<file path="src/rtl/data_inf_pattern_tx.sv">
// data_inf stream source: incrementing / constant / LFSR bursts of programmable length and gap.
// Registered outputs, first beat 1 cycle after start; valid/data hold through any ready stall.
module data_inf_pattern_tx #(
    parameter int DSIZE  = 8,
    parameter int LSIZE  = 16,
    parameter int GAP_EN = 1
) (
    input  logic             clock,
    input  logic             rst,
    input  logic             start,
    input  logic [1:0]       mode,
    input  logic [DSIZE-1:0] seed,
    input  logic [LSIZE-1:0] length,
    input  logic [3:0]       gap,
    input  logic             abort,
    output logic             valid,
    input  logic             ready,
    output logic [DSIZE-1:0] data,
    output logic             busy,
    output logic             done,
    output logic [LSIZE-1:0] beat_cnt
);

    function automatic logic [63:0] bit_at(input int p);
        return (p > 0) ? (64'd1 << (p - 1)) : 64'd0;
    endfunction

    function automatic logic [63:0] tp(input int a, input int b, input int c = 0,
                                       input int d = 0, input int e = 0, input int f = 0);
        return bit_at(a) | bit_at(b) | bit_at(c) | bit_at(d) | bit_at(e) | bit_at(f);
    endfunction

    // Maximal-length tap positions (1-based); bit n-1 of the mask is always set.
    function automatic logic [63:0] lfsr_taps(input int n);
        logic [63:0] m;
        m = '0;
        case (n)
            2:  m = tp(2, 1);           3:  m = tp(3, 2);          4:  m = tp(4, 3);
            5:  m = tp(5, 3);           6:  m = tp(6, 5);          7:  m = tp(7, 6);
            8:  m = tp(8, 6, 5, 4);     9:  m = tp(9, 5);          10: m = tp(10, 7);
            11: m = tp(11, 9);          12: m = tp(12, 6, 4, 1);   13: m = tp(13, 4, 3, 1);
            14: m = tp(14, 5, 3, 1);    15: m = tp(15, 14);        16: m = tp(16, 15, 13, 4);
            17: m = tp(17, 14);         18: m = tp(18, 11);        19: m = tp(19, 6, 2, 1);
            20: m = tp(20, 17);         21: m = tp(21, 19);        22: m = tp(22, 21);
            23: m = tp(23, 18);         24: m = tp(24, 23, 22, 17); 25: m = tp(25, 22);
            26: m = tp(26, 6, 2, 1);    27: m = tp(27, 5, 2, 1);   28: m = tp(28, 25);
            29: m = tp(29, 27);         30: m = tp(30, 6, 4, 1);   31: m = tp(31, 28);
            32: m = tp(32, 22, 2, 1);   33: m = tp(33, 20);        34: m = tp(34, 27, 2, 1);
            35: m = tp(35, 33);         36: m = tp(36, 25);        37: m = tp(37, 5, 4, 3, 2, 1);
            38: m = tp(38, 6, 5, 1);    39: m = tp(39, 35);        40: m = tp(40, 38, 21, 19);
            41: m = tp(41, 38);         42: m = tp(42, 41, 20, 19); 43: m = tp(43, 42, 38, 37);
            44: m = tp(44, 43, 18, 17); 45: m = tp(45, 44, 42, 41); 46: m = tp(46, 45, 26, 25);
            47: m = tp(47, 42);         48: m = tp(48, 47, 21, 20); 49: m = tp(49, 40);
            50: m = tp(50, 49, 24, 23); 51: m = tp(51, 50, 36, 35); 52: m = tp(52, 49);
            53: m = tp(53, 52, 38, 37); 54: m = tp(54, 53, 18, 17); 55: m = tp(55, 31);
            56: m = tp(56, 55, 35, 34); 57: m = tp(57, 50);        58: m = tp(58, 39);
            59: m = tp(59, 58, 38, 37); 60: m = tp(60, 59);        61: m = tp(61, 60, 46, 45);
            62: m = tp(62, 61, 6, 5);   63: m = tp(63, 62);        64: m = tp(64, 63, 61, 60);
            default: m = '0;
        endcase
        return m;
    endfunction

    localparam logic [DSIZE-1:0] TAPS = DSIZE'(lfsr_taps(DSIZE));

    typedef enum logic [1:0] {ST_IDLE, ST_SEND, ST_GAP, ST_FIN} state_t;

    state_t           state, state_nxt;
    logic             valid_nxt, busy_nxt, done_nxt, abort_pend, abort_nxt;
    logic [DSIZE-1:0] data_nxt, next_dat, first_dat, seed_q, seed_nxt;
    logic [LSIZE-1:0] cnt_nxt, cnt_inc, len_q, len_nxt;
    logic [1:0]       mode_q, mode_nxt;
    logic [3:0]       gap_q, gap_nxt, gap_cnt, gap_cnt_nxt;

    assign cnt_inc   = beat_cnt + LSIZE'(1);
    assign first_dat = (mode == 2'd2 && seed == '0) ? DSIZE'(1) : seed;

    always_comb begin
        case (mode_q)
            2'd1:    next_dat = seed_q;
            2'd2:    next_dat = {1'b0, data[DSIZE-1:1]} ^ (data[0] ? TAPS : '0);
            default: next_dat = data + DSIZE'(1);
        endcase
    end

    always_comb begin
        state_nxt   = state;
        valid_nxt   = valid;
        data_nxt    = data;
        busy_nxt    = busy;
        done_nxt    = 1'b0;
        cnt_nxt     = beat_cnt;
        mode_nxt    = mode_q;
        seed_nxt    = seed_q;
        len_nxt     = len_q;
        gap_nxt     = gap_q;
        gap_cnt_nxt = gap_cnt;
        abort_nxt   = abort_pend;
        case (state)
            ST_IDLE: begin
                if (start) begin
                    mode_nxt  = mode;
                    seed_nxt  = seed;
                    len_nxt   = length;
                    gap_nxt   = (GAP_EN != 0) ? gap : 4'd0;
                    cnt_nxt   = '0;
                    busy_nxt  = 1'b1;
                    abort_nxt = 1'b0;
                    if (length == '0) begin
                        state_nxt = ST_FIN;
                    end else begin
                        state_nxt = ST_SEND;
                        valid_nxt = 1'b1;
                        data_nxt  = first_dat;
                    end
                end
            end
            ST_SEND: begin
                if (ready) begin
                    cnt_nxt = cnt_inc;
                    // An abort seen during a stall still lets the pending beat complete.
                    if (cnt_inc == len_q || abort || abort_pend) begin
                        valid_nxt = 1'b0;
                        state_nxt = ST_FIN;
                    end else if (gap_q != 4'd0) begin
                        valid_nxt   = 1'b0;
                        gap_cnt_nxt = gap_q;
                        state_nxt   = ST_GAP;
                    end else begin
                        data_nxt = next_dat;
                    end
                end else if (abort) begin
                    abort_nxt = 1'b1;
                end
            end
            ST_GAP: begin
                if (abort) begin
                    state_nxt = ST_FIN;
                end else if (gap_cnt == 4'd1) begin
                    state_nxt = ST_SEND;
                    valid_nxt = 1'b1;
                    data_nxt  = next_dat;
                end else begin
                    gap_cnt_nxt = gap_cnt - 4'd1;
                end
            end
            default: begin
                done_nxt  = 1'b1;
                busy_nxt  = 1'b0;
                state_nxt = ST_IDLE;
            end
        endcase
    end

    always_ff @(posedge clock) begin
        if (rst) begin
            state      <= ST_IDLE;
            valid      <= 1'b0;
            data       <= '0;
            busy       <= 1'b0;
            done       <= 1'b0;
            beat_cnt   <= '0;
            mode_q     <= 2'd0;
            seed_q     <= '0;
            len_q      <= '0;
            gap_q      <= 4'd0;
            gap_cnt    <= 4'd0;
            abort_pend <= 1'b0;
        end else begin
            state      <= state_nxt;
            valid      <= valid_nxt;
            data       <= data_nxt;
            busy       <= busy_nxt;
            done       <= done_nxt;
            beat_cnt   <= cnt_nxt;
            mode_q     <= mode_nxt;
            seed_q     <= seed_nxt;
            len_q      <= len_nxt;
            gap_q      <= gap_nxt;
            gap_cnt    <= gap_cnt_nxt;
            abort_pend <= abort_nxt;
        end
    end

endmodule

</file>
<file path="config.mk">
export PLATFORM = ihp-sg13g2
export DESIGN_NAME = data_inf_pattern_tx
export DESIGN_NICKNAME = d
export VERILOG_FILES = /design/src/rtl/data_inf_pattern_tx.sv
export SDC_FILE = /design/constraint.sdc
export NUM_CORES = 1
export LEC_CHECK = 0
export BUFFER_PORTS_ARGS = -buffer_cell sg13g2_buf_4
export CAP_MARGIN = 5
export CORE_ASPECT_RATIO = 0.75
export CORE_MARGIN = 20
export CORE_UTILIZATION = 60
export DETAILED_ROUTE_END_ITERATION = 8
export PLACE_DENSITY = 0.81
export RECOVER_POWER = 25
export SLEW_MARGIN = 20
export SYNTH_ARGS = -nofsm -noshare
export SYNTH_HDL_FRONTEND = slang
export SYNTH_SLANG_ARGS = --single-unit
</file>
<file path="constraint.sdc">
create_clock -name clock -period 3.8 [get_ports clock]
set_clock_uncertainty 0.15 [all_clocks]
set_input_delay 0.19 -clock clock [delete_from_list [all_inputs] [get_ports clock]]
set_output_delay 0.19 -clock clock [all_outputs]
set_load 0.02 [all_outputs]
</file>
Word level (Yosys, flattened, before mapping):

Index checks and enable logic that the tools add are counted.

* register bits: 64
* input bits: 35
* output and inout bits: 27

* $add $sub $neg: 3
* eq/ne operators: 20
* multiplexer cells: 43
* bitwise gates (word level): 2
* reduce and logical (&&, ||, !) cells: 20

Operator list (number)
* 8-bit two-way mux: 9
* 16-bit two-way mux: 2
* 16-bit one-hot mux with 2 select lines: 1
* 8-bit one-hot mux with 3 select lines: 1
* 2-bit inequality test (second input constant): 11
* 4-bit two-way mux: 5
* 16-bit by 1-bit adder with 16-bit output (second input constant): 1
* 16-bit equality test: 1
* 16-bit zero test: 1
* 8-bit one-hot mux with 2 select lines: 1
* 2-bit two-way mux: 7
* 1-bit two-way mux: 12
* 8-bit by 1-bit adder with 8-bit output (second input constant): 1
* 8-bit zero test: 1
* 4-bit one-hot mux with 2 select lines: 1
* 4-bit AND reduction: 2
* 8-bit AND reduction: 1
* 7-bit by 8-bit XOR with 8-bit output: 1
* 7-bit AND reduction: 1
* 2-bit equality test (second input constant): 3
* 3-bit inequality test (second input constant): 2
* 2-bit one-hot mux with 3 select lines: 1
* 6-bit AND reduction: 1
* 2-bit by 1-bit equality test with 1-bit output (second input constant): 2
* other kinds (15): 19

Logic depth before layout (Yosys ltp):

Gate-level depths: netlist (run 1).

* depth after elaboration: 7
* gate-level depth with buffers: 11

Worst setup path after synthesis (run 1):

No wires, ideal clock.

* path type: reg-to-reg
* start point: register beat_cnt[4]
* end point: register data[4]
* setup time: 122 ps
* arrival time: 1693 ps
* data required time: 3528 ps
* slack: 1835 ps
* cell stages (with the launch flop): 11
* buffers on the path: 3
* period minus slack after synthesis: 1965 ps
* path through: dfrbpq_1 > buf_8 > nand3_1 > buf_4 > nor4_2 > o21ai_1 > a221oi_1 > nand3_1 > a221oi_1 > buf_4 > mux2_1

* longest elaborated chain between the ends: 6

Ends and longest elaborated chain
* start, declared: line 21 `output logic [LSIZE-1:0] beat_cnt`
* start signal, assigned: line 175 `beat_cnt <= cnt_nxt;`
* 16-bit by 1-bit adder with 16-bit output: line 75 `assign cnt_inc = beat_cnt + LSIZE'(1);`
* 16-bit equality test: line 122 `if (cnt_inc == len_q || abort || abort_pend) begin`
* 1-bit logical OR (2 in series): line 122
* 2-bit inequality test (no source line)
* 8-bit AND reduction (no source line)
* end signal, assigned: line 172 `data <= data_nxt;`
* end, declared: line 18 `output logic [DSIZE-1:0] data,`

No other way between the ends.
A chain may end at the register's enable or synchronous reset.

Worst setup path after layout (run 1):

* start point: register beat_cnt[3]
* end point: register data[4]

The elaborated chain is that of the path after synthesis.

==> flow_summary.json, run 1 <==
{
  "timing.setup.tns_ns": 0,
  "fmax_mhz": 361,
  "max-cap-violations": 0,
  "cts_tree": "built",
  "seq_area_frac_synth_pct": 40.0,
  "die_y_um": 139,
  "period_needed_ns": 2.77,
  "synth-compound-area-share_pct": 17.6,
  "clk_latency_ns": 0.33,
  "worst-path-max-fanout": 8,
  "power_density_nw_per_um2": 244,
  "violations": "max-fanout violations",
  "outcome": "complete, but fails checks",
  "grt_max_degree": 17,
  "synth_area_per_cell_um2": 14.0,
  "crit_required_ns": 3.86,
  "ios": 62,
  "synth_comb_area_leader": "simple AND/OR/NAND/NOR gates",
  "numPortBuffers": 61,
  "rows": 25,
  "grt.total_usage_pct": 10.3,
  "synth_seq_cells": 64,
  "final_util_pct": 78.6,
  "via_per_inst": 6.25,
  "die_w_um": 172,
  "numCtsBuffers": 17,
  "routed_wl_um": 17800,
  "min_period_over_period_pct": 72.9,
  "slew_headroom_pct": 68.9,
  "drtIter0Drc": 398,
  "synth_cell_type_count": 32,
  "area_growth_pct": 24.8,
  "start_util_pct": 63.0,
  "stdcell_area_um2": 9770,
  "remaining_drc_errors": 0,
  "tapCellCount": 0,
  "clockRootBuffer": "buf_4",
  "worstPathArrival_ns": 2.83,
  "min_from": "abort",
  "critPathSlowestCell": "a221oi_1",
  "yosys-mux-area-fraction_pct": 2.78,
  "cp_top_family": "compound AO/OA/AOI/OAI gates",
  "drv_fanout": 1,
  "power_leakage_nw": 226,
  "timing.rr.end": "data[4]",
  "cts_sinks": 64,
  "dr.pass1.iters": 5,
  "htreeDepth": 4,
  "rr_worst_depth": 7,
  "crit_chain": "nand3_1 -> nor4_2 -> o21ai_1 -> a221oi_1 -> nand3_1 -> a221oi_1 -> mux2_1",
  "dp_hpwl_um": 13200,
  "wl_per_cell_um": 24.5,
  "rsz0062_at_grt": "false",
  "holdPathStages": 4,
  "crit_type": "reg -> reg",
  "hold_end": "abort_pend",
  "max_stage_delay_ns": 0.68,
  "synth_ff_type": "dfrbpq_1",
  "vdd_drop_max_mv": 3.69,
  "grt_pass1_wl_um": 28200,
  "die-area_um2": 23900,
  "cp-start-kind": "flip-flop",
  "finalSetupViolations": 0,
  "syn_inst": 558,
  "finalMaxSlewViolations": 0,
  "yosys_warnings": 1,
  "r2r_slack_ns": 1.03,
  "final_nets": 761,
  "placed_area_um2": 9020,
  "hold_viol_final": 0,
  "ant_nets": 0,
  "vias": 4526,
  "hold_path.class": "in -> reg",
  "synthSimpleGateAreaFrac_pct": 28.7,
  "antennaDiodeCount": 0,
  "grt_overflow": 0,
  "cp_num_buf_inv": 0,
  "synth_xor_xnor_area_share_pct": 4.26,
  "gp_congestion": 0.528,
  "antenna_found_initial": 0,
  "grt_pass1_vias": 4366,
  "layout-drive-gt1-share_pct": 8.43,
  "clkTransAtPathRegs_ns": 0.03,
  "core_area_um2": 12400,
  "cts_resized": 0,
  "critPathCaptureType": "flip-flop",
  "synth_area_um2": 7830,
  "clock_path_buffers": 2,
  "worstMarginPinSlew_ns": 0.781,
  "r2r-start": "beat_cnt[3]"
}
sequential cells by signal, summed over array words and instances, names as in the netlist, 2 cells and up:
register	count
data	8
state	2
mode_q	2
seed_q	8
gap_cnt	4
beat_cnt	16
gap_q	4
len_q	16
cell type report:
cell class                 instances  area (um2)
multi-input combinational        434        4180
fill                             542        2650
clock buffer                      17         392
sequential                        64        3140
inverter                          14        76.2
timing repair buffer             131        1530
tie                               64         464
power by group:
group | internal [mW] | switching [mW]
registers | 1.06 | 0.0800
clock network | 0.316 | 0.191
logic | 0.319 | 0.414
total | 1.70 | 0.685
through the flow:
stage / hold slack, ns / total power, mW / setup slack [ns] / std cells
final: 0.0170 / 2.38 / 1.03 / 724
after global routing: 0.0275 / 2.49 / 0.819 / 724
after global placement: 0.137 / 1.84 / 1.25 / 676
after CTS: 0.00844 / 2.39 / 1.05 / 724
after floorplan: 0.124 / 1.64 / 1.83 / 621
after detailed placement: 0.142 / 1.86 / 1.06 / 676
worst register-to-register path, stage by stage (launching register included):
cell      delay (ns)
dfrbpq_1        0.26
nand3_1         0.30
nor4_2          0.33
o21ai_1         0.11
a221oi_1        0.28
nand3_1         0.23
a221oi_1        0.68
mux2_1          0.30
kinds of logic after synthesis:
group           after synthesis
buf+inv                      59
simple gates                258
xor+xnor                     23
mux                          12
other cells                   1
compound gates              141
flops                        64
synth_stat cells, types with 13 or more instances:
master	number	area (um2)
dfrbpq_1	64	3140
nor2_1	45	327
a21o_1	13	165
nand3_1	15	136
a21oi_1	71	644
buf_1	35	254
nor2b_1	21	191
nor3_1	19	172
nand2_1	91	660
inv_1	14	76.2
o21ai_1	41	372
placed cells by master (no fill, tap or decap), types with 3 or more instances in the layout:
master | synthesis | final
nand3_1 | 15 | 15
nor2_1 | 45 | 45
xnor2_1 | 12 | 12
and4_1 | 3 | 3
buf_1 | 35 | 59
buf_8 | 5 | 16
nand2b_1 | 11 | 11
nand4_1 | 12 | 12
buf_4 | 3 | 42
and3_1 | 8 | 8
nand3b_1 | 6 | 6
dlygate4sd3_1 | 0 | 31
mux2_1 | 12 | 12
a221oi_1 | 6 | 6
nor3_1 | 19 | 19
and2_1 | 7 | 7
a21oi_1 | 71 | 71
dfrbpq_1 | 64 | 64
nand2_1 | 91 | 91
nor2b_1 | 21 | 21
or2_1 | 4 | 4
o21ai_1 | 41 | 41
inv_1 | 14 | 14
nor4_1 | 10 | 10
tiehi | 1 | 64
a21o_1 | 13 | 13
xor2_1 | 11 | 11
a22oi_1 | 10 | 10
per-layer routing:
layer	wire length (um)	vias up	global-route usage, %
Metal4	879	4	0.245
Metal3	7850	197	16.2
Metal2	8970	2077	25.6
Metal1	-	2248	-
Metal5	55	-	0
timing repair:
action | in CTS | in global routing
setup buffers | 0 | 0
hold buffers | 31 | 0
endpoints found under the hold margin | 31 | 0
worst max-delay path by stage:
stage                start      end  cells past startpoint  slack (ns)
6_report       beat_cnt[3]  data[4]                      7        1.03
3_5_place_dp   beat_cnt[2]  data[4]                      7        1.06
5_1_grt        beat_cnt[2]  data[6]                      7        0.82
4_1_cts        beat_cnt[3]  data[4]                      7        1.05
3_3_place_gp   beat_cnt[3]  data[7]                      7        1.25
2_1_floorplan  beat_cnt[4]  data[4]                     10        1.83
Note: power is estimated with default switching activity, not from simulation.
==> run 2, diff against run 1 <==
Settings changed: CORE_UTILIZATION 60 to 53, PLACE_DENSITY 0.81 to 0.75.
Clock period 3.8 ns to 2.44 ns, I/O delays scaled along.
==> flow_summary.json, run 2 (same netlist as run 1, synthesis figures left out) <==
{
  "outcome": "complete, but fails checks",
  "violations": "max-fanout violations",
  "finalSetupViolations": 0,
  "grt_max_degree": 17,
  "area_growth_pct": 30.5,
  "max_stage_delay_ns": 0.29,
  "max-cap-violations": 0,
  "dr_wl_metal4_um": 985,
  "final_nets": 768,
  "fmax_mhz": 429,
  "cts_resized": 0,
  "core_area_um2": 14300,
  "cp-start-kind": "flip-flop",
  "die-area_um2": 26200,
  "worstPathArrival_ns": 2.35,
  "area.sequential_um2": 3140,
  "cp_num_buf_inv": 2,
  "cp_top_family": "simple AND/OR/NAND/NOR gates",
  "min_period_over_period_pct": 95.5,
  "crit_type": "reg -> reg",
  "drt-metal2-wl_um": 8830,
  "final_cells": 731,
  "drtIter0Drc": 359,
  "final_util_pct": 71.4,
  "dr.pass1.iters": 4,
  "wl_per_cell_um": 24.1,
  "power.total_mw": 4.28,
  "ios": 62,
  "multiInputGateArea_um2": 4180,
  "cts_sinks": 64,
  "numPortBuffers": 61,
  "die_y_um": 145,
  "layout-drive-gt1-share_pct": 8.48,
  "place_inst": 678,
  "rows": 27,
  "routed_wl_um": 17600,
  "clkTransAtPathRegs_ns": 0.03,
  "die_w_um": 180,
  "start_util_pct": 54.7,
  "period_needed_ns": 2.33,
  "vias": 4396,
  "remaining_drc_errors": 0,
  "gp_congestion": 0.550,
  "clock_path_buffers": 2,
  "clockRootBuffer": "buf_8",
  "finalMaxSlewViolations": 0,
  "antenna_found_initial": 0,
  "tapCellCount": 0,
  "power_leakage_nw": 325,
  "crit_required_ns": 2.46,
  "worst_slack_ns": 0.111,
  "layout_common_cells": "nand2_1 (91), a21oi_1 (71), dfrbpq_1 (64), tiehi (64), buf_1 (62)",
  "fillCellCount": 687,
  "grt_pass1_wl_um": 28000,
  "worstMarginPinSlew_ns": 0.436,
  "clk_latency_ns": 0.30,
  "hold_viol_final": 0,
  "largestRegisters": "beat_cnt x16, len_q x16",
  "grt_overflow": 0,
  "drv_fanout": 1,
  "worst-path-max-fanout": 8,
  "grt.total_usage_pct": 9.15,
  "vdd_drop_max_mv": 6.68,
  "via_per_inst": 6.01,
  "metal3WireLength_um": 7790,
  "numCtsBuffers": 17,
  "grt_pass1_vias": 4431,
  "antennaDiodeCount": 0,
  "cts_tree": "built",
  "post-place-ws_ns": 0.0675,
  "htreeDepth": 4,
  "dp_hpwl_um": 13200,
  "slew_headroom_pct": 82.6,
  "top_layer_used": "Metal5",
  "ant_nets": 0,
  "crit_chain": "nand3_1 -> buf_4 -> nor4_2 -> o21ai_1 -> a221oi_1 -> nand3_1 -> a221oi_1 -> buf_1 -> mux2_1",
  "final_common_cell": "nand2_1",
  "power_density_nw_per_um2": 419,
  "critPathCaptureType": "flip-flop",
  "hold_path.class": "in -> reg",
  "fin_hold_ws_ns": 0.0456,
  "critPathSlowestCell": "a221oi_1"
}
run 2: metal layers:
layer | vias up | GRT usage, %
Metal1 | 2257 | -
Metal2 | 1965 | 22.7
Metal3 | 172 | 14.6
Metal4 | 2 | 0.327
Metal5 | - | 0
run 2: repair_timing:
| item | in CTS | in global routing |
|---|---|---|
| hold endpoints to repair | 37 | 0 |
| hold buffers | 34 | 0 |
| setup buffers | 0 | 2 |
| setup endpoints to repair | 0 | 8 |
run 2: final cells by class:
cell class | instances | share of cell area, %
multi-input combinational | 434 | 40.9
sequential | 64 | 30.7
timing repair buffer | 138 | 15.8
clock buffer | 17 | 7.33
tie | 64 | 4.55
inverter | 14 | 0.746
run 2: report_power, final:
group	total, mW	internal (mW)	switching, mW
logic	1.13	0.496	0.635
clock network	1.37	0.979	0.393
registers	1.77	1.65	0.123
total	4.28	3.13	1.15
run 2: worst paths after layout:
kind	start	end	slack [ns]	cells after the start
setup / recovery	beat_cnt[2]	data[4]	0.11	9
hold reg to reg	seed_q[6]	seed_q[6]	0.15	2
hold / removal	start	len_q[9]	0.05	5
setup reg to reg	beat_cnt[2]	data[4]	0.11	9
run 2: through the flow:
stage | TNS, ns | instance area (um2)
6_report | 0 | 10200
5_1_grt | -0.0809 | 10200
4_1_cts | 0 | 10300
3_5_place_dp | 0 | 9040
3_3_place_gp | 0 | 9040
2_1_floorplan | 0 | 8290
run 2: worst min-delay path, stage by stage:
cell and delay, ns:
buf_4 0.06, nand2b_1 0.05, nor2_1 0.11, nand2_1 0.06, a21oi_1 0.05
==> run 3, diff against run 2 <==
Settings changed: MAX_ROUTING_LAYER set to Metal4.
==> flow_summary.json, run 3 (same netlist as run 1, synthesis figures left out) <==
{
  "fin_hold_ws_ns": 0.0491,
  "die_w_um": 180,
  "area_growth_pct": 30.5,
  "remaining_drc_errors": 0,
  "hold_viol_final": 0,
  "start_util_pct": 54.7,
  "worst-path-max-fanout": 8,
  "finalMaxSlewViolations": 0,
  "min_period_over_period_pct": 96.0,
  "violations": "max-fanout violations",
  "use_metal3_pct": 14.6,
  "crit_required_ns": 2.46,
  "finalSetupViolations": 0,
  "dp_hpwl_um": 13200,
  "die-area_um2": 26200,
  "antenna_found_initial": 0,
  "cts_sinks": 64,
  "critPathCaptureType": "flip-flop",
  "numPortBuffers": 61,
  "outcome": "complete, but fails checks",
  "cts_tree": "built",
  "crit_chain": "nand3_1 -> buf_4 -> nor4_2 -> o21ai_1 -> a221oi_1 -> nand3_1 -> a221oi_1 -> buf_1 -> mux2_1",
  "drv_fanout": 1,
  "via_per_inst": 6.02,
  "holdPathStages": 5,
  "drtIter0Drc": 337,
  "htreeDepth": 4,
  "worst_slack_ns": 0.0985,
  "cts_resized": 0,
  "worstPathArrival_ns": 2.36,
  "grt.total_usage_pct": 12.7,
  "final_common_cell": "nand2_1",
  "gr-max-usage-layer": "Metal2",
  "gp_congestion": 0.685,
  "worstMarginPinSlew_ns": 0.435,
  "wl_per_cell_um": 24.1,
  "die_y_um": 145,
  "grt_max_degree": 17,
  "layout-drive-gt1-share_pct": 8.48,
  "rr_worst_depth": 9,
  "clkTransAtPathRegs_ns": 0.03,
  "grt_pass1_vias": 4453,
  "final_nets": 768,
  "fillCellCount": 687,
  "antennaDiodeCount": 0,
  "critPathSlowestCell": "a221oi_1",
  "vdd_drop_max_mv": 6.68,
  "grt.metal2_usage_pct": 22.6,
  "clock_path_buffers": 2,
  "ios": 62,
  "grt_use_metal4_pct": 0.327,
  "vias": 4400,
  "largestRegisters": "beat_cnt x16, len_q x16",
  "layout_common_cells": "nand2_1 (91), a21oi_1 (71), dfrbpq_1 (64), tiehi (64), buf_1 (62)",
  "hold_path.class": "in -> reg",
  "clk_latency_ns": 0.29,
  "rows": 27,
  "max-cap-violations": 0,
  "tapCellCount": 0,
  "max_stage_delay_ns": 0.29,
  "ant_nets": 0,
  "post-place-ws_ns": 0.0675,
  "clockRootBuffer": "buf_8",
  "grt_pass1_wl_um": 28000,
  "slew_headroom_pct": 82.7,
  "period_needed_ns": 2.34,
  "core_area_um2": 14300,
  "crit_type": "reg -> reg",
  "power_leakage_nw": 325,
  "dr.pass1.iters": 5,
  "grt_overflow": 0,
  "cp-start-kind": "flip-flop",
  "routed_wl_um": 17600,
  "fmax_mhz": 427,
  "power_density_nw_per_um2": 419,
  "numCtsBuffers": 17
}
==> run 3: cell counts in the layout (fill, tap and decap cells not counted) <==
Identical to the previous run, type by type.
==> run 3: timing repair <==
item / in CTS / in global routing
setup endpoints to repair: 0 / 8
hold endpoints to repair: 37 / 0
hold buffers: 34 / 0
setup buffers: 0 / 2
==> run 3: critical path: cells and delay by family, from the launching register on <==
| family | cells | cell delay, ns |
|---|---|---|
| simple gates | 3 | 0.64 |
| compound gates | 3 | 0.58 |
| buf+inv | 2 | 0.36 |
| flops | 1 | 0.26 |
| mux | 1 | 0.22 |
==> run 3: per-layer routing <==
metal / vias to the layer above / routed length, um / share of wire (%)
Metal2: 1972 / 8910 / 51
Metal5: - / 0 / 0
Metal4: 0 / 879 / 5.0
Metal1: 2258 / - / -
Metal3: 170 / 7820 / 44
==> run 3: where the power goes <==
part	total (mW)	internal, mW	switching [mW]
clock	1.37	0.979	0.391
combinational	1.13	0.496	0.637
sequential	1.77	1.65	0.123
total	4.28	3.13	1.15
==> run 3: layout make-up <==
type	count	area (um2)	area share, %
tie	64	464	4.55
timing repair buffer	138	1610	15.8
inverter	14	76.2	0.746
multi-input combinational	434	4180	40.9
clock buffer	17	749	7.33
sequential	64	3140	30.7
==> run 3: through the flow <==
stage	cell area, um2	cells	setup TNS [ns]	power, mW	utilization, %
finish	10200	731	0	4.28	71.4
global route	10200	731	-0.0682	4.46	71.4
CTS	10300	729	0	4.32	72.3
detailed placement	9040	678	0	2.90	63.2
global placement	9040	678	0	2.87	63.2
floorplan	8290	621	0	2.56	-
==> run 3: worst paths after layout <==
path / from / end / slack, ns
max: beat_cnt[2] / data[4] / 0.1
min: start / len_q[9] / 0.05
max reg2reg: beat_cnt[2] / data[4] / 0.1
min reg2reg: seed_q[6] / seed_q[6] / 0.15
